--- config.mk ---
export PLATFORM = asap7
export DESIGN_NAME = dmem_arbiter
export DESIGN_NICKNAME = d
export VERILOG_FILES = /design/src/rtl/dmem_ctrl_pkg.sv /design/src/rtl/rr_arb2.sv /design/src/rtl/dmem_arbiter.sv
export SDC_FILE = /design/constraint.sdc
export NUM_CORES = 1
export LEC_CHECK = 0
export BUFFER_PORTS_ARGS = -buffer_cell BUFx2_ASAP7_75t_R
export CORE_ASPECT_RATIO = 1.4
export CORE_UTILIZATION = 51
export CORNER = TC
export DETAILED_ROUTE_END_ITERATION = 12
export MAX_ROUTING_LAYER = M5
export PLACE_DENSITY = 0.81
export REMOVE_ABC_BUFFERS = 1
export SLEW_MARGIN = 30
export SYNTH_ARGS = -nofsm -noshare
export SYNTH_HDL_FRONTEND = slang
export SYNTH_SLANG_ARGS = --single-unit
--- constraint.sdc ---
# times in ps, capacitances in fF
create_clock -name clk -period 305 [get_ports clk]
set_input_delay 61 -clock clk [delete_from_list [all_inputs] [get_ports clk]]
set_output_delay 61 -clock clk [all_outputs]
set_load 0.5 [all_outputs]
--- src/rtl/dmem_ctrl_pkg.sv ---
// Shared definitions for the data-memory arbiter: op encodings, FSM states
// and the default memory depth.
package dmem_ctrl_pkg;

    localparam int unsigned MEM_DEPTH_DEF = 16;

    typedef enum logic [1:0] {
        OP_RD_WORD = 2'b00,
        OP_RD_BYTE = 2'b01,
        OP_WR_WORD = 2'b10,
        OP_WR_BYTE = 2'b11
    } op_e;

    typedef enum logic [1:0] {
        ST_IDLE  = 2'b00,
        ST_ISSUE = 2'b01,
        ST_MERGE = 2'b10,
        ST_RESP  = 2'b11
    } state_e;

    function automatic logic is_read(input op_e op);
        return (op == OP_RD_WORD) || (op == OP_RD_BYTE);
    endfunction

endpackage

--- src/rtl/rr_arb2.sv ---
// Two-way round-robin arbiter: a lone requester wins; on a tie the port that
// was not served last wins.
module rr_arb2 (
    input  logic       clk,
    input  logic       rst,
    input  logic [1:0] req,
    input  logic       accept,
    output logic [1:0] grant
);

    // Index of the port served most recently; 1 after reset so p0 wins the first tie.
    logic last;

    always_comb begin
        grant = '0;
        case (req)
            2'b01:   grant = 2'b01;
            2'b10:   grant = 2'b10;
            2'b11:   grant = last ? 2'b01 : 2'b10;
            default: grant = '0;
        endcase
    end

    always_ff @(posedge clk) begin
        if (rst) begin
            last <= 1'b1;
        end else if (accept && (grant != 2'b00)) begin
            last <= grant[1];
        end
    end

endmodule

--- src/rtl/dmem_arbiter.sv ---
// Two-port arbiter in front of a single synchronous data memory, with word and
// byte reads/writes; byte writes are done as read-merge-write.
module dmem_arbiter
    import dmem_ctrl_pkg::*;
#(
    parameter int unsigned ADDR_W    = 16,
    parameter int unsigned DATA_W    = 16,
    parameter int unsigned MEM_DEPTH = MEM_DEPTH_DEF
) (
    input  logic              clk,
    input  logic              rst,

    input  logic              p0_req,
    input  logic [1:0]        p0_op,
    input  logic [ADDR_W-1:0] p0_addr,
    input  logic [DATA_W-1:0] p0_wdata,
    output logic              p0_gnt,
    output logic              p0_done,
    output logic [DATA_W-1:0] p0_rdata,
    output logic              p0_err,

    input  logic              p1_req,
    input  logic [1:0]        p1_op,
    input  logic [ADDR_W-1:0] p1_addr,
    input  logic [DATA_W-1:0] p1_wdata,
    output logic              p1_gnt,
    output logic              p1_done,
    output logic [DATA_W-1:0] p1_rdata,
    output logic              p1_err,

    output logic              mem_en,
    output logic              mem_we,
    output logic [ADDR_W-1:0] mem_addr,
    output logic [DATA_W-1:0] mem_wdata,
    input  logic [DATA_W-1:0] mem_rdata
);

    localparam logic [ADDR_W:0] DEPTH_LIM = (ADDR_W + 1)'(MEM_DEPTH);

    state_e            state;
    op_e               op_q;
    logic [ADDR_W-1:0] addr_q;
    logic [DATA_W-1:0] wdata_q;
    logic              port_q;
    logic              bad_q;
    logic [1:0]        gnt_q;
    logic [1:0]        done_q;
    logic [1:0]        err_q;
    logic [DATA_W-1:0] rdata_q [2];

    logic [1:0]        req;
    logic [1:0]        grant;
    logic              accept;
    logic              win;
    op_e               sel_op;
    logic [ADDR_W-1:0] sel_addr;
    logic [DATA_W-1:0] sel_wdata;
    logic              sel_bad;
    logic              resp_load;
    logic [DATA_W-1:0] rd_fmt;

    assign req    = {p1_req, p0_req};
    assign accept = (state == ST_IDLE) && (req != 2'b00);
    assign win    = grant[1];

    rr_arb2 u_arb (
        .clk    (clk),
        .rst    (rst),
        .req    (req),
        .accept (accept),
        .grant  (grant)
    );

    always_comb begin
        sel_op    = op_e'(win ? p1_op : p0_op);
        sel_addr  = win ? p1_addr  : p0_addr;
        sel_wdata = win ? p1_wdata : p0_wdata;
        sel_bad   = ({1'b0, sel_addr} >= DEPTH_LIM);
    end

    always_ff @(posedge clk) begin
        if (rst) begin
            state      <= ST_IDLE;
            op_q       <= OP_RD_WORD;
            addr_q     <= '0;
            wdata_q    <= '0;
            port_q     <= 1'b0;
            bad_q      <= 1'b0;
            gnt_q      <= '0;
            done_q     <= '0;
            err_q      <= '0;
            rdata_q[0] <= '0;
            rdata_q[1] <= '0;
        end else begin
            gnt_q  <= '0;
            done_q <= '0;
            err_q  <= '0;
            case (state)
                ST_IDLE: begin
                    if (accept) begin
                        op_q    <= sel_op;
                        addr_q  <= sel_addr;
                        wdata_q <= sel_wdata;
                        port_q  <= win;
                        bad_q   <= sel_bad;
                        gnt_q   <= grant;
                        state   <= ST_ISSUE;
                    end
                end
                ST_ISSUE: begin
                    if ((op_q == OP_WR_BYTE) && !bad_q) begin
                        state <= ST_MERGE;
                    end else begin
                        state          <= ST_RESP;
                        done_q[port_q] <= 1'b1;
                        err_q[port_q]  <= bad_q;
                    end
                end
                ST_MERGE: begin
                    state          <= ST_RESP;
                    done_q[port_q] <= 1'b1;
                end
                ST_RESP: begin
                    state <= ST_IDLE;
                    if (resp_load) begin
                        rdata_q[port_q] <= rd_fmt;
                    end
                end
                default: state <= ST_IDLE;
            endcase
        end
    end

    // Memory strobes decode straight from the state so the byte merge can use
    // mem_rdata in the same cycle it arrives; rst gates them so a reset in
    // ISSUE/MERGE cannot complete a write.
    always_comb begin
        mem_en    = 1'b0;
        mem_we    = 1'b0;
        mem_addr  = '0;
        mem_wdata = '0;
        case (state)
            ST_ISSUE: begin
                if (!bad_q) begin
                    mem_en   = 1'b1;
                    mem_addr = addr_q;
                    if (op_q == OP_WR_WORD) begin
                        mem_we    = 1'b1;
                        mem_wdata = wdata_q;
                    end
                end
            end
            ST_MERGE: begin
                mem_en    = 1'b1;
                mem_we    = 1'b1;
                mem_addr  = addr_q;
                mem_wdata = {mem_rdata[DATA_W-1:8], wdata_q[7:0]};
            end
            default: ;
        endcase
        if (rst) begin
            mem_en = 1'b0;
            mem_we = 1'b0;
        end
    end

    always_comb begin
        resp_load = (state == ST_RESP) && is_read(op_q) && !bad_q;
        rd_fmt    = (op_q == OP_RD_BYTE) ? DATA_W'(mem_rdata[7:0]) : mem_rdata;
    end

    // Read data is only valid during RESP, so it is forwarded alongside done
    // and captured for the hold period that follows.
    assign p0_rdata = (resp_load && !port_q) ? rd_fmt : rdata_q[0];
    assign p1_rdata = (resp_load &&  port_q) ? rd_fmt : rdata_q[1];

    assign p0_gnt  = gnt_q[0];
    assign p1_gnt  = gnt_q[1];
    assign p0_done = done_q[0];
    assign p1_done = done_q[1];
    assign p0_err  = err_q[0];
    assign p1_err  = err_q[1];

endmodule

==> results.py, run 1 <==
metrics = {
    "outcome": {
        "status": "finished, violations left",
        "violations": "negative setup slack",
    },
    "routing": {
        "routed-wl-m3_um": 624,
        "m2_length_um": 500,
        "drtAntennaViolNets": 0,
        "vias": 4621,
        "post-route-drc-count": 0,
        "viasPerCell": 6.38,
        "routed_wl_mm": 1.32,
        "post_drt_wl_per_cell_um": 1.82,
        "routed-wl-m4_um": 118,
        "drt-pass1-iter-count": 3,
        "drtIter0Drc": 146,
    },
    "timing": {
        "worst_slack_ps": -54.8,
        "slew_headroom_pct": 63.1,
        "clock.fmax_ghz": 2.78,
        "slew_viol_final": 0,
        "min_period_ps": 360,
        "fin_tns_setup_ps": -3048,
        "rsz0062_at_grt": "true",
        "hold_viol": 0,
        "period_share_pct": 118,
        "setup_violations": 66,
        "worst_pin_slew_ps": 118,
        "fin_skew_ps": 5.26,
    },
    "grt": {
        "grtUsageTotal_pct": 12.7,
        "grt_first_pass_wirelength_mm": 2.05,
        "grt_pass1_vias": 4505,
        "grt_remaining_overflow": 0,
        "grt_max_degree": 51,
    },
    "placed_design": {
        "post-place-ws_ps": 13.4,
        "dpl.hpwl_um": 970,
        "io_buffers": 159,
        "gp_congestion": 0.610,
    },
    "floorplan": {
        "die_h_um": 14.6,
        "row_count": 46,
        "ioPinCount": 160,
        "design.core.area_um2": 111,
        "die_area_um2": 161,
        "die_w_um": 11.0,
        "start_util_pct": 52.0,
    },
    "clock_tree": {
        "ctsHoldBuffers": 0,
        "cts_max_level": 3,
        "insertion_delay_ps": 64,
        "clkSinkCount": 77,
        "clockBufferDepth": 2,
        "root_buffer": "BUFx4",
        "clkTransAtPathRegs_ps": 24,
        "cts_made_buffers": 9,
        "tritoncts": "done",
    },
    "job": {
        "drv_cap": 0,
    },
    "pwr": {
        "seqPwrFrac_pct": 45.6,
        "p_switching_mw": 0.229,
        "design_power_total_mw": 0.785,
        "clkPwrFrac_pct": 25.0,
        "ir_drop_uv": 3170,
        "swShare_pct": 29.2,
        "p_int_mw": 0.555,
        "p_per_area_mw_per_mm2": 10200,
        "power_leakage_nw": 78.9,
        "power_frac_comb_pct": 29.4,
    },
    "critical_path": {
        "end_kind": "output port",
        "cp.required_ps": 244,
        "cp-start-kind": "flop",
        "critPathKind": "flop to output port",
        "cp.arrival_ps": 299,
        "r2r_cells": 6,
        "cp_max_fo": 16,
    },
    "synthesis": {
        "yosysWarnings": 1,
        "yosys_register_bits": 77,
        "ys_seq_area_share_pct": 38.8,
        "syn-cell-area_um2": 57.9,
        "avgSynthCellArea_um2": 0.127,
        "synth.distinct_cells": 25,
        "netlist_instances": 454,
        "ys_async_sr_fraction_pct": 0,
        "synth_flop_cell": "DFFHQNx1",
    },
    "final_layout": {
        "area_growth_pct": 33.2,
        "final_cell_mix": "128 x BUFx2, 77 x DFFHQNx1, 59 x BUFx3",
        "final_nets": 715,
        "layout_commonest_cell": "BUFx2",
        "drive_gt1_share_pct": 61.9,
        "diodes": 0,
    },
    "min_path": {
        "hold_path.class": "primary input to flop",
        "holdPathStages": 3,
    },
}
## flip-flops by register name (all words and copies together) (netlist names)
signal      cells
gnt_q           2
state           2
rdata_q        32
err_q           2
bad_q           1
op_q            2
wdata_q        16
u_arb.last      1
done_q          2
port_q          1
addr_q         16
## cell families after synthesis
| kind of cell | after synthesis | share of synthesized area, % |
|---|---|---|
| AO/OA/AOI/OAI | 134 | 24.2 |
| buffers and inverters | 64 | 8.14 |
| flip-flops | 77 | 38.8 |
| AND/OR/NAND/NOR | 179 | 28.9 |
## worst paths after layout
kind	start	to	slack [ps]
max	port_q	p1_rdata[9]	-55
min	p0_addr[11]	addr_q[11]	33
max reg2reg	state[1]	wdata_q[4]	41
min reg2reg	port_q	done_q[1]	69
## area by class of cell
type / count / area, um^2
Fill cell: 609 / 34.2
Multi-Input combinational cell: 313 / 32.3
Sequential cell: 77 / 22.5
Timing Repair Buffer: 201 / 16.8
Tap cell: 92 / 2.68
Clock buffer: 14 / 1.59
Inverter: 25 / 1.14
Clock inverter: 2 / 0.146
## metrics by stage
stage                     instances  hold WS, ps  instance area [um^2]  utilization [%]
after detailed placement        688         68.8                  70.9             63.7
after CTS                       715         31.9                  75.3             67.6
after floorplan                 415         55.7                  54.3                -
after global routing            724         29.0                  77.1             69.3
after global placement          688         67.8                  70.9             63.7
final                           724         32.6                  77.1             69.3
## power by group through the flow
| stage | registers (mW) | logic (mW) | clock network (mW) |
|---|---|---|---|
| 2_1_floorplan | 0.368 | 0.134 | 0 |
| 3_3_place_gp | 0.367 | 0.196 | 0 |
| 3_5_place_dp | 0.367 | 0.198 | 0 |
| 4_1_cts | 0.356 | 0.222 | 0.197 |
| 5_1_grt | 0.359 | 0.242 | 0.208 |
| 6_report | 0.358 | 0.231 | 0.196 |
## routing by layer
metal	up-vias	global-route usage, %	share of wire, %
M1	1866	-	-
M2	2421	20.9	38
M3	264	18.8	47
M4	70	3.86	9.0
M5	0	4.25	5.5
M6	0	-	0
M7	-	-	0
## what timing repair did
action / CTS / global route
setup buffers: 8 / 5
pin swaps: 5 / 2
resized for setup: 55 / 24
cloned: 3 / 4
endpoints found under the setup margin: 66 / 66
## critical path, stage by stage (launching register included)
cell and delay [ps]:
DFFHQNx1 57, BUFx3 26, OR5x1 54, BUFx10 35
NAND2x1 16, OA21x2 26, BUFx2 18
## Yosys cell counts, types with 3 or more instances
cell	n	area, um^2
OR4x1	4	0.408
OA211x2	34	3.97
DFFHQNx1	77	22.5
NOR2x1	30	2.62
BUFx2	27	1.97
AOI21x1	4	0.467
BUFx3	5	0.437
INVx1	24	1.05
OA21x2	43	4.39
AND2x4	15	2.19
AO21x1	40	3.50
AND2x2	51	4.46
NAND2x1	68	5.95
AO32x1	9	1.05
OR5x1	4	0.467
BUFx6f	3	0.437
OR3x1	4	0.350
Power figures use the tool's default switching activity.
==> inputs of run 2 (changes only) <==
--- a/config.mk
+++ b/config.mk
@@ -5,13 +5,13 @@
 export SDC_FILE = /design/constraint.sdc
 export NUM_CORES = 1
 export LEC_CHECK = 0
-export BUFFER_PORTS_ARGS = -buffer_cell BUFx2_ASAP7_75t_R
 export CORE_ASPECT_RATIO = 1.4
 export CORE_UTILIZATION = 51
 export CORNER = TC
 export DETAILED_ROUTE_END_ITERATION = 12
+export DONT_BUFFER_PORTS = 1
 export MAX_ROUTING_LAYER = M5
-export PLACE_DENSITY = 0.81
+export PLACE_DENSITY = 0.69
 export REMOVE_ABC_BUFFERS = 1
 export SLEW_MARGIN = 30
 export SYNTH_ARGS = -nofsm -noshare
==> run 2 against run 1 <==
The flow still finishes with violations (negative setup slack). Critical path depth down 1. Utilization is 13 points lower. Register-to-register slack worse by 17 ps. Cell count decreased by 24%. Worst hold slack worse by 25 ps. Critical path type unchanged. Critical endpoint is now p0_rdata[10]. Largest power group unchanged.
==> results.py, run 2 (synthesis results as in run 1) <==
metrics = {
    "outcome": {
        "status": "finished, violations left",
        "violations": "negative setup slack",
    },
    "min_path": {
        "hold_path.class": "primary input to flop",
        "holdPathStages": 2,
    },
    "critical_path": {
        "end_kind": "output port",
        "critical_path_depth": 5,
        "critPathSlowestCell": "DFFHQNx1",
        "critPathKind": "flop to output port",
        "cp.required_ps": 244,
        "cp-start-kind": "flop",
        "cpPeakStageDelay_ps": 57,
        "r2r_cells": 7,
        "cp.arrival_ps": 279,
        "cp.buffers_inverters": 2,
        "cp_max_fo": 32,
        "crit_family": "simple AND/OR/NAND/NOR gates",
        "worstPathCellList": "INVx1 > OR5x1 > BUFx10 > NAND2x1 > OA21x2",
    },
    "timing": {
        "hold_viol": 0,
        "worst_pin_slew_ps": 126,
        "slew_viol_final": 0,
        "rsz0062_at_grt": "true",
        "slew_headroom_pct": 60.7,
        "fin_tns_setup_ps": -1754,
        "period_share_pct": 111,
        "clock.fmax_ghz": 2.94,
        "fin_hold_ws_ps": 7.78,
        "worst_slack_ps": -34.8,
        "fin_skew_ps": 4.16,
        "setup_violations": 65,
        "min_period_ps": 340,
    },
    "clock_tree": {
        "insertion_delay_ps": 63,
        "clkTransAtPathRegs_ps": 24,
        "clkSinkCount": 77,
        "cts_made_buffers": 9,
        "clockBufferDepth": 2,
        "tritoncts": "done",
        "cts_max_level": 3,
        "root_buffer": "BUFx4",
    },
    "routing": {
        "drtIter0Drc": 107,
        "vias": 3867,
        "m2_length_um": 429,
        "routed-wl-m4_um": 132,
        "routed-wl-m3_um": 513,
        "post-route-drc-count": 0,
        "drt-pass1-iter-count": 4,
        "drtAntennaViolNets": 0,
        "routed_wl_mm": 1.18,
        "viasPerCell": 7.01,
        "post_drt_wl_per_cell_um": 2.13,
    },
    "final_layout": {
        "area_growth_pct": 7.76,
        "drive_gt1_share_pct": 43.3,
        "final_nets": 543,
        "final_cell_mix": "76 x DFFHQNx1, 68 x NAND2x1, 51 x AND2x2",
        "top_regs": "rdata_q (32), addr_q (16), wdata_q (16)",
        "diodes": 0,
        "fillers": 663,
        "largest_reg_flops": 32,
        "top_register": "rdata_q",
        "stdcell_count": 552,
        "final_area_um2": 62.4,
        "layout_commonest_cell": "DFFHQNx1",
    },
    "grt": {
        "grt_pass1_vias": 3702,
        "busiest_layer": "M2",
        "grt_remaining_overflow": 0,
        "grtUsageTotal_pct": 11.3,
        "grt_util_m2_pct": 17.9,
        "grt_first_pass_wirelength_mm": 1.79,
        "grt_max_degree": 51,
        "m3_usage_pct": 15.2,
        "m4_usage_pct": 4.66,
    },
    "floorplan": {
        "design.core.area_um2": 111,
        "die_h_um": 14.6,
        "die_w_um": 11.0,
        "die_area_um2": 161,
        "start_util_pct": 52.0,
        "ioPinCount": 160,
        "row_count": 46,
    },
    "pwr": {
        "p_per_area_mw_per_mm2": 11400,
        "ir_drop_uv": 2680,
        "power_leakage_nw": 57.7,
    },
    "placed_design": {
        "gp_congestion": 0.593,
        "dp.cells": 519,
        "placed_area_um2": 58.3,
        "io_buffers": 0,
        "dpl.hpwl_um": 854,
    },
    "job": {
        "drv_cap": 0,
    },
}
-- run 2: cell count changes in the layout (fill, tap and decap cells not counted), moves of 2 or more --
| cell | previous run | this run |
|---|---|---|
| BUFx6f | 10 | 8 |
| BUFx2 | 128 | 4 |
| INVx3 | 2 | 4 |
| BUFx3 | 59 | 16 |
| NOR2x1 | 13 | 24 |
| NOR2x2 | 17 | 6 |
| BUFx12f | 2 | 0 |
| BUFx4f | 4 | 1 |
| NAND2x1 | 58 | 68 |
| NAND2x2 | 10 | 0 |
-- run 2: report_power, final --
part           leakage (nW)  switching (mW)  internal [mW]  total (mW)
Sequential             17.2          0.0198          0.336       0.356
Clock                  1.88           0.100         0.0830       0.183
Combinational          38.6          0.0849         0.0841       0.169
Total                  57.7           0.205          0.503       0.708
-- run 2: area by class of cell --
class / count / area, um^2 / area share, %
sequential: 77 / 22.5 / 36.0
tap: 92 / 2.68 / 4.30
multi-input combinational: 313 / 31.2 / 50.1
clock buffer: 13 / 1.39 / 2.22
clock inverter: 3 / 0.219 / 0.351
inverter: 25 / 1.15 / 1.85
timing repair buffer: 29 / 3.22 / 5.17
-- run 2: path summary, 6_finish.rpt --
kind / end / slack, ps / start
hold reg to reg: done_q[0] / 71 / port_q
setup / recovery: p0_rdata[10] / -35 / port_q
setup reg to reg: wdata_q[12] / 24 / state[0]
hold / removal: err_q[1] / 8 / rst
-- run 2: what timing repair did --
| action | 4_1_cts | 5_1_grt |
|---|---|---|
| hold buffers | 1 | 1 |
| setup buffers | 9 | 5 |
| gates cloned | 0 | 1 |
| gates resized for setup | 4 | 9 |
| hold endpoints to repair | 7 | 1 |
| pin swaps | 0 | 8 |
| endpoints found under the setup margin | 66 | 66 |
-- run 2: routing by layer --
layer	part of all wire, %	vias to the layer above
M1	-	1522
M5	8.7	0
M7	0	-
M4	11	93
M6	0	0
M2	36	1998
M3	44	254
-- run 2: through the flow --
step                util, %  total power [mW]  setup slack (ps)
floorplan                 -             0.503              -156
global placement       52.4             0.518              18.2
detailed placement     52.4             0.519              15.0
CTS                    55.1             0.706             -30.7
global route           56.0             0.730             -46.8
finish                 56.0             0.708             -34.8
==> inputs of run 3 (changes only) <==
--- a/config.mk
+++ b/config.mk
@@ -8,11 +8,11 @@
 export CORE_ASPECT_RATIO = 1.4
 export CORE_UTILIZATION = 51
 export CORNER = TC
+export CTS_CLUSTER_DIAMETER = 50
 export DETAILED_ROUTE_END_ITERATION = 12
 export DONT_BUFFER_PORTS = 1
 export MAX_ROUTING_LAYER = M5
 export PLACE_DENSITY = 0.69
-export REMOVE_ABC_BUFFERS = 1
 export SLEW_MARGIN = 30
 export SYNTH_ARGS = -nofsm -noshare
 export SYNTH_HDL_FRONTEND = slang
==> run 3 against run 2 <==
The run still ends with negative setup slack unresolved. Critical path depth did not move. Clock skew barely moved. Fmax barely moved. Register-to-register slack improved by 17 ps. First-iteration DRC count fell by 19%. Clock-buffer cell count rose by 2. Critical path type unchanged. Critical endpoint is now p0_rdata[8].
==> results.py, run 3 (synthesis results as in run 1) <==
metrics = {
    "critical_path": {
        "cp.arrival_ps": 279,
        "reg2reg_to": "wdata_q[13]",
        "reg2reg_slack_ps": 41,
        "cp.required_ps": 244,
        "cp_max_fo": 32,
        "r2r_cells": 6,
        "cp-start-kind": "flop",
        "r2r_start": "state[1]",
        "end_kind": "output port",
        "critPathKind": "flop to output port",
    },
    "floorplan": {
        "start_util_pct": 52.0,
        "die_h_um": 14.6,
        "die_w_um": 11.0,
        "design.core.area_um2": 111,
        "row_count": 46,
        "ioPinCount": 160,
        "die_area_um2": 161,
    },
    "timing": {
        "worst_slack_ps": -34.5,
        "period_share_pct": 111,
        "rsz0062_at_grt": "true",
        "setup_violations": 66,
        "slew_headroom_pct": 58.9,
        "hold_viol": 0,
        "fin_skew_ps": 4.21,
        "worst_pin_slew_ps": 132,
        "slew_viol_final": 0,
        "min_period_ps": 339,
        "clock.fmax_ghz": 2.95,
    },
    "routing": {
        "post-route-drc-count": 0,
        "routed-wl-m4_um": 137,
        "routed_wl_mm": 1.23,
        "routed-wl-m3_um": 551,
        "post_drt_wl_per_cell_um": 2.20,
        "drtIter0Drc": 87,
        "viasPerCell": 6.93,
        "drt-pass1-iter-count": 4,
        "drtAntennaViolNets": 0,
        "vias": 3873,
        "m2_length_um": 455,
    },
    "final_layout": {
        "drive_gt1_share_pct": 47.1,
        "top_register": "rdata_q",
        "final_nets": 551,
        "largest_reg_flops": 32,
        "final_cell_mix": "77 x DFFHQNx1, 65 x NAND2x1, 51 x AND2x2",
        "fin_util_pct": 57.6,
        "area_growth_pct": 10.7,
        "layout_commonest_cell": "DFFHQNx1",
        "diodes": 0,
        "top_regs": "rdata_q (32), addr_q (16), wdata_q (16)",
    },
    "pwr": {
        "design_power_total_mw": 0.730,
        "ir_drop_uv": 3210,
        "p_per_area_mw_per_mm2": 11400,
        "power_leakage_nw": 60.4,
    },
    "grt": {
        "grt_pass1_vias": 3758,
        "grtUsageTotal_pct": 11.7,
        "grt_max_degree": 53,
        "grt_remaining_overflow": 0,
        "grt_first_pass_wirelength_mm": 1.82,
    },
    "clock_tree": {
        "root_buffer": "BUFx4",
        "cts_made_buffers": 9,
        "tritoncts": "done",
        "insertion_delay_ps": 62,
        "cts_max_level": 3,
        "clockBufferDepth": 2,
        "clkTransAtPathRegs_ps": 22,
        "clkSinkCount": 77,
    },
    "placed_design": {
        "gp_congestion": 0.587,
        "dpl.hpwl_um": 898,
        "io_buffers": 0,
    },
    "min_path": {
        "holdPathStages": 2,
        "min_to": "err_q[1]",
        "min_from": "rst",
        "hold_path.class": "primary input to flop",
    },
    "outcome": {
        "status": "finished, violations left",
        "violations": "negative setup slack",
    },
    "synthesis": {
        "synthesis.nets": 542,
    },
    "job": {
        "drv_cap": 0,
    },
}
[run 3: worst max path at each step]
stage	startpoint	endpoint	slack, ps	depth (start not counted)
2_1_floorplan	state[1]	mem_addr[10]	19	8
3_3_place_gp	state[0]	mem_wdata[2]	10	4
3_5_place_dp	state[0]	mem_wdata[2]	8	4
4_1_cts	port_q	p1_rdata[9]	-33	5
5_1_grt	state[0]	p1_rdata[8]	-47	5
6_report	port_q	p0_rdata[8]	-34	5
[run 3: per-stage QoR]
step,setup WS (ps),hold WS [ps],area [um^2],cells,TNS (ps)
floorplan,18.8,60.4,57.9,454,0
global placement,10.3,58.1,58.3,519,0
detailed placement,7.85,58.0,58.3,519,0
CTS,-33.5,1.50,61.3,546,-1362
global route,-47.1,8.44,64.1,559,-2215
finish,-34.5,10.0,64.1,559,-1500
[run 3: where the power goes]
part	switching, mW	total, mW	internal, mW
combinational	0.0910	0.182	0.0905
clock	0.0952	0.191	0.0959
sequential	0.0217	0.358	0.336
total	0.208	0.730	0.522
[run 3: final cells by class]
cell class	instances	area, um^2
Fill cell	625	47.2
Multi-Input combinational cell	313	32.1
Sequential cell	77	22.5
Timing Repair Buffer	37	4.08
Tap cell	92	2.68
Clock buffer	15	1.66
Inverter	25	1.15
[run 3: metal layers]
layer	share of wire, %	global-route usage (%)	up-vias
M1	-	-	1537
M2	37	18.1	2020
M3	45	16.3	236
M4	11	4.88	80
M5	6.9	5.16	0
M6	0	-	0
M7	0	-	-
[run 3: repair_timing]
item	4_1_cts	5_1_grt
hold buffers	1	1
pin swaps	1	11
cloned	0	2
setup buffers	11	10
endpoints found under the hold margin	7	1
setup endpoints to repair	66	66
gates resized for setup	3	33
[run 3: worst max-delay path, stage by stage, from the launching register on]
cell and delay, ps:
DFFHQNx1 59, INVx1 22, OR5x1 51, BUFx10 34, NAND2x1 18, OA21x2 25
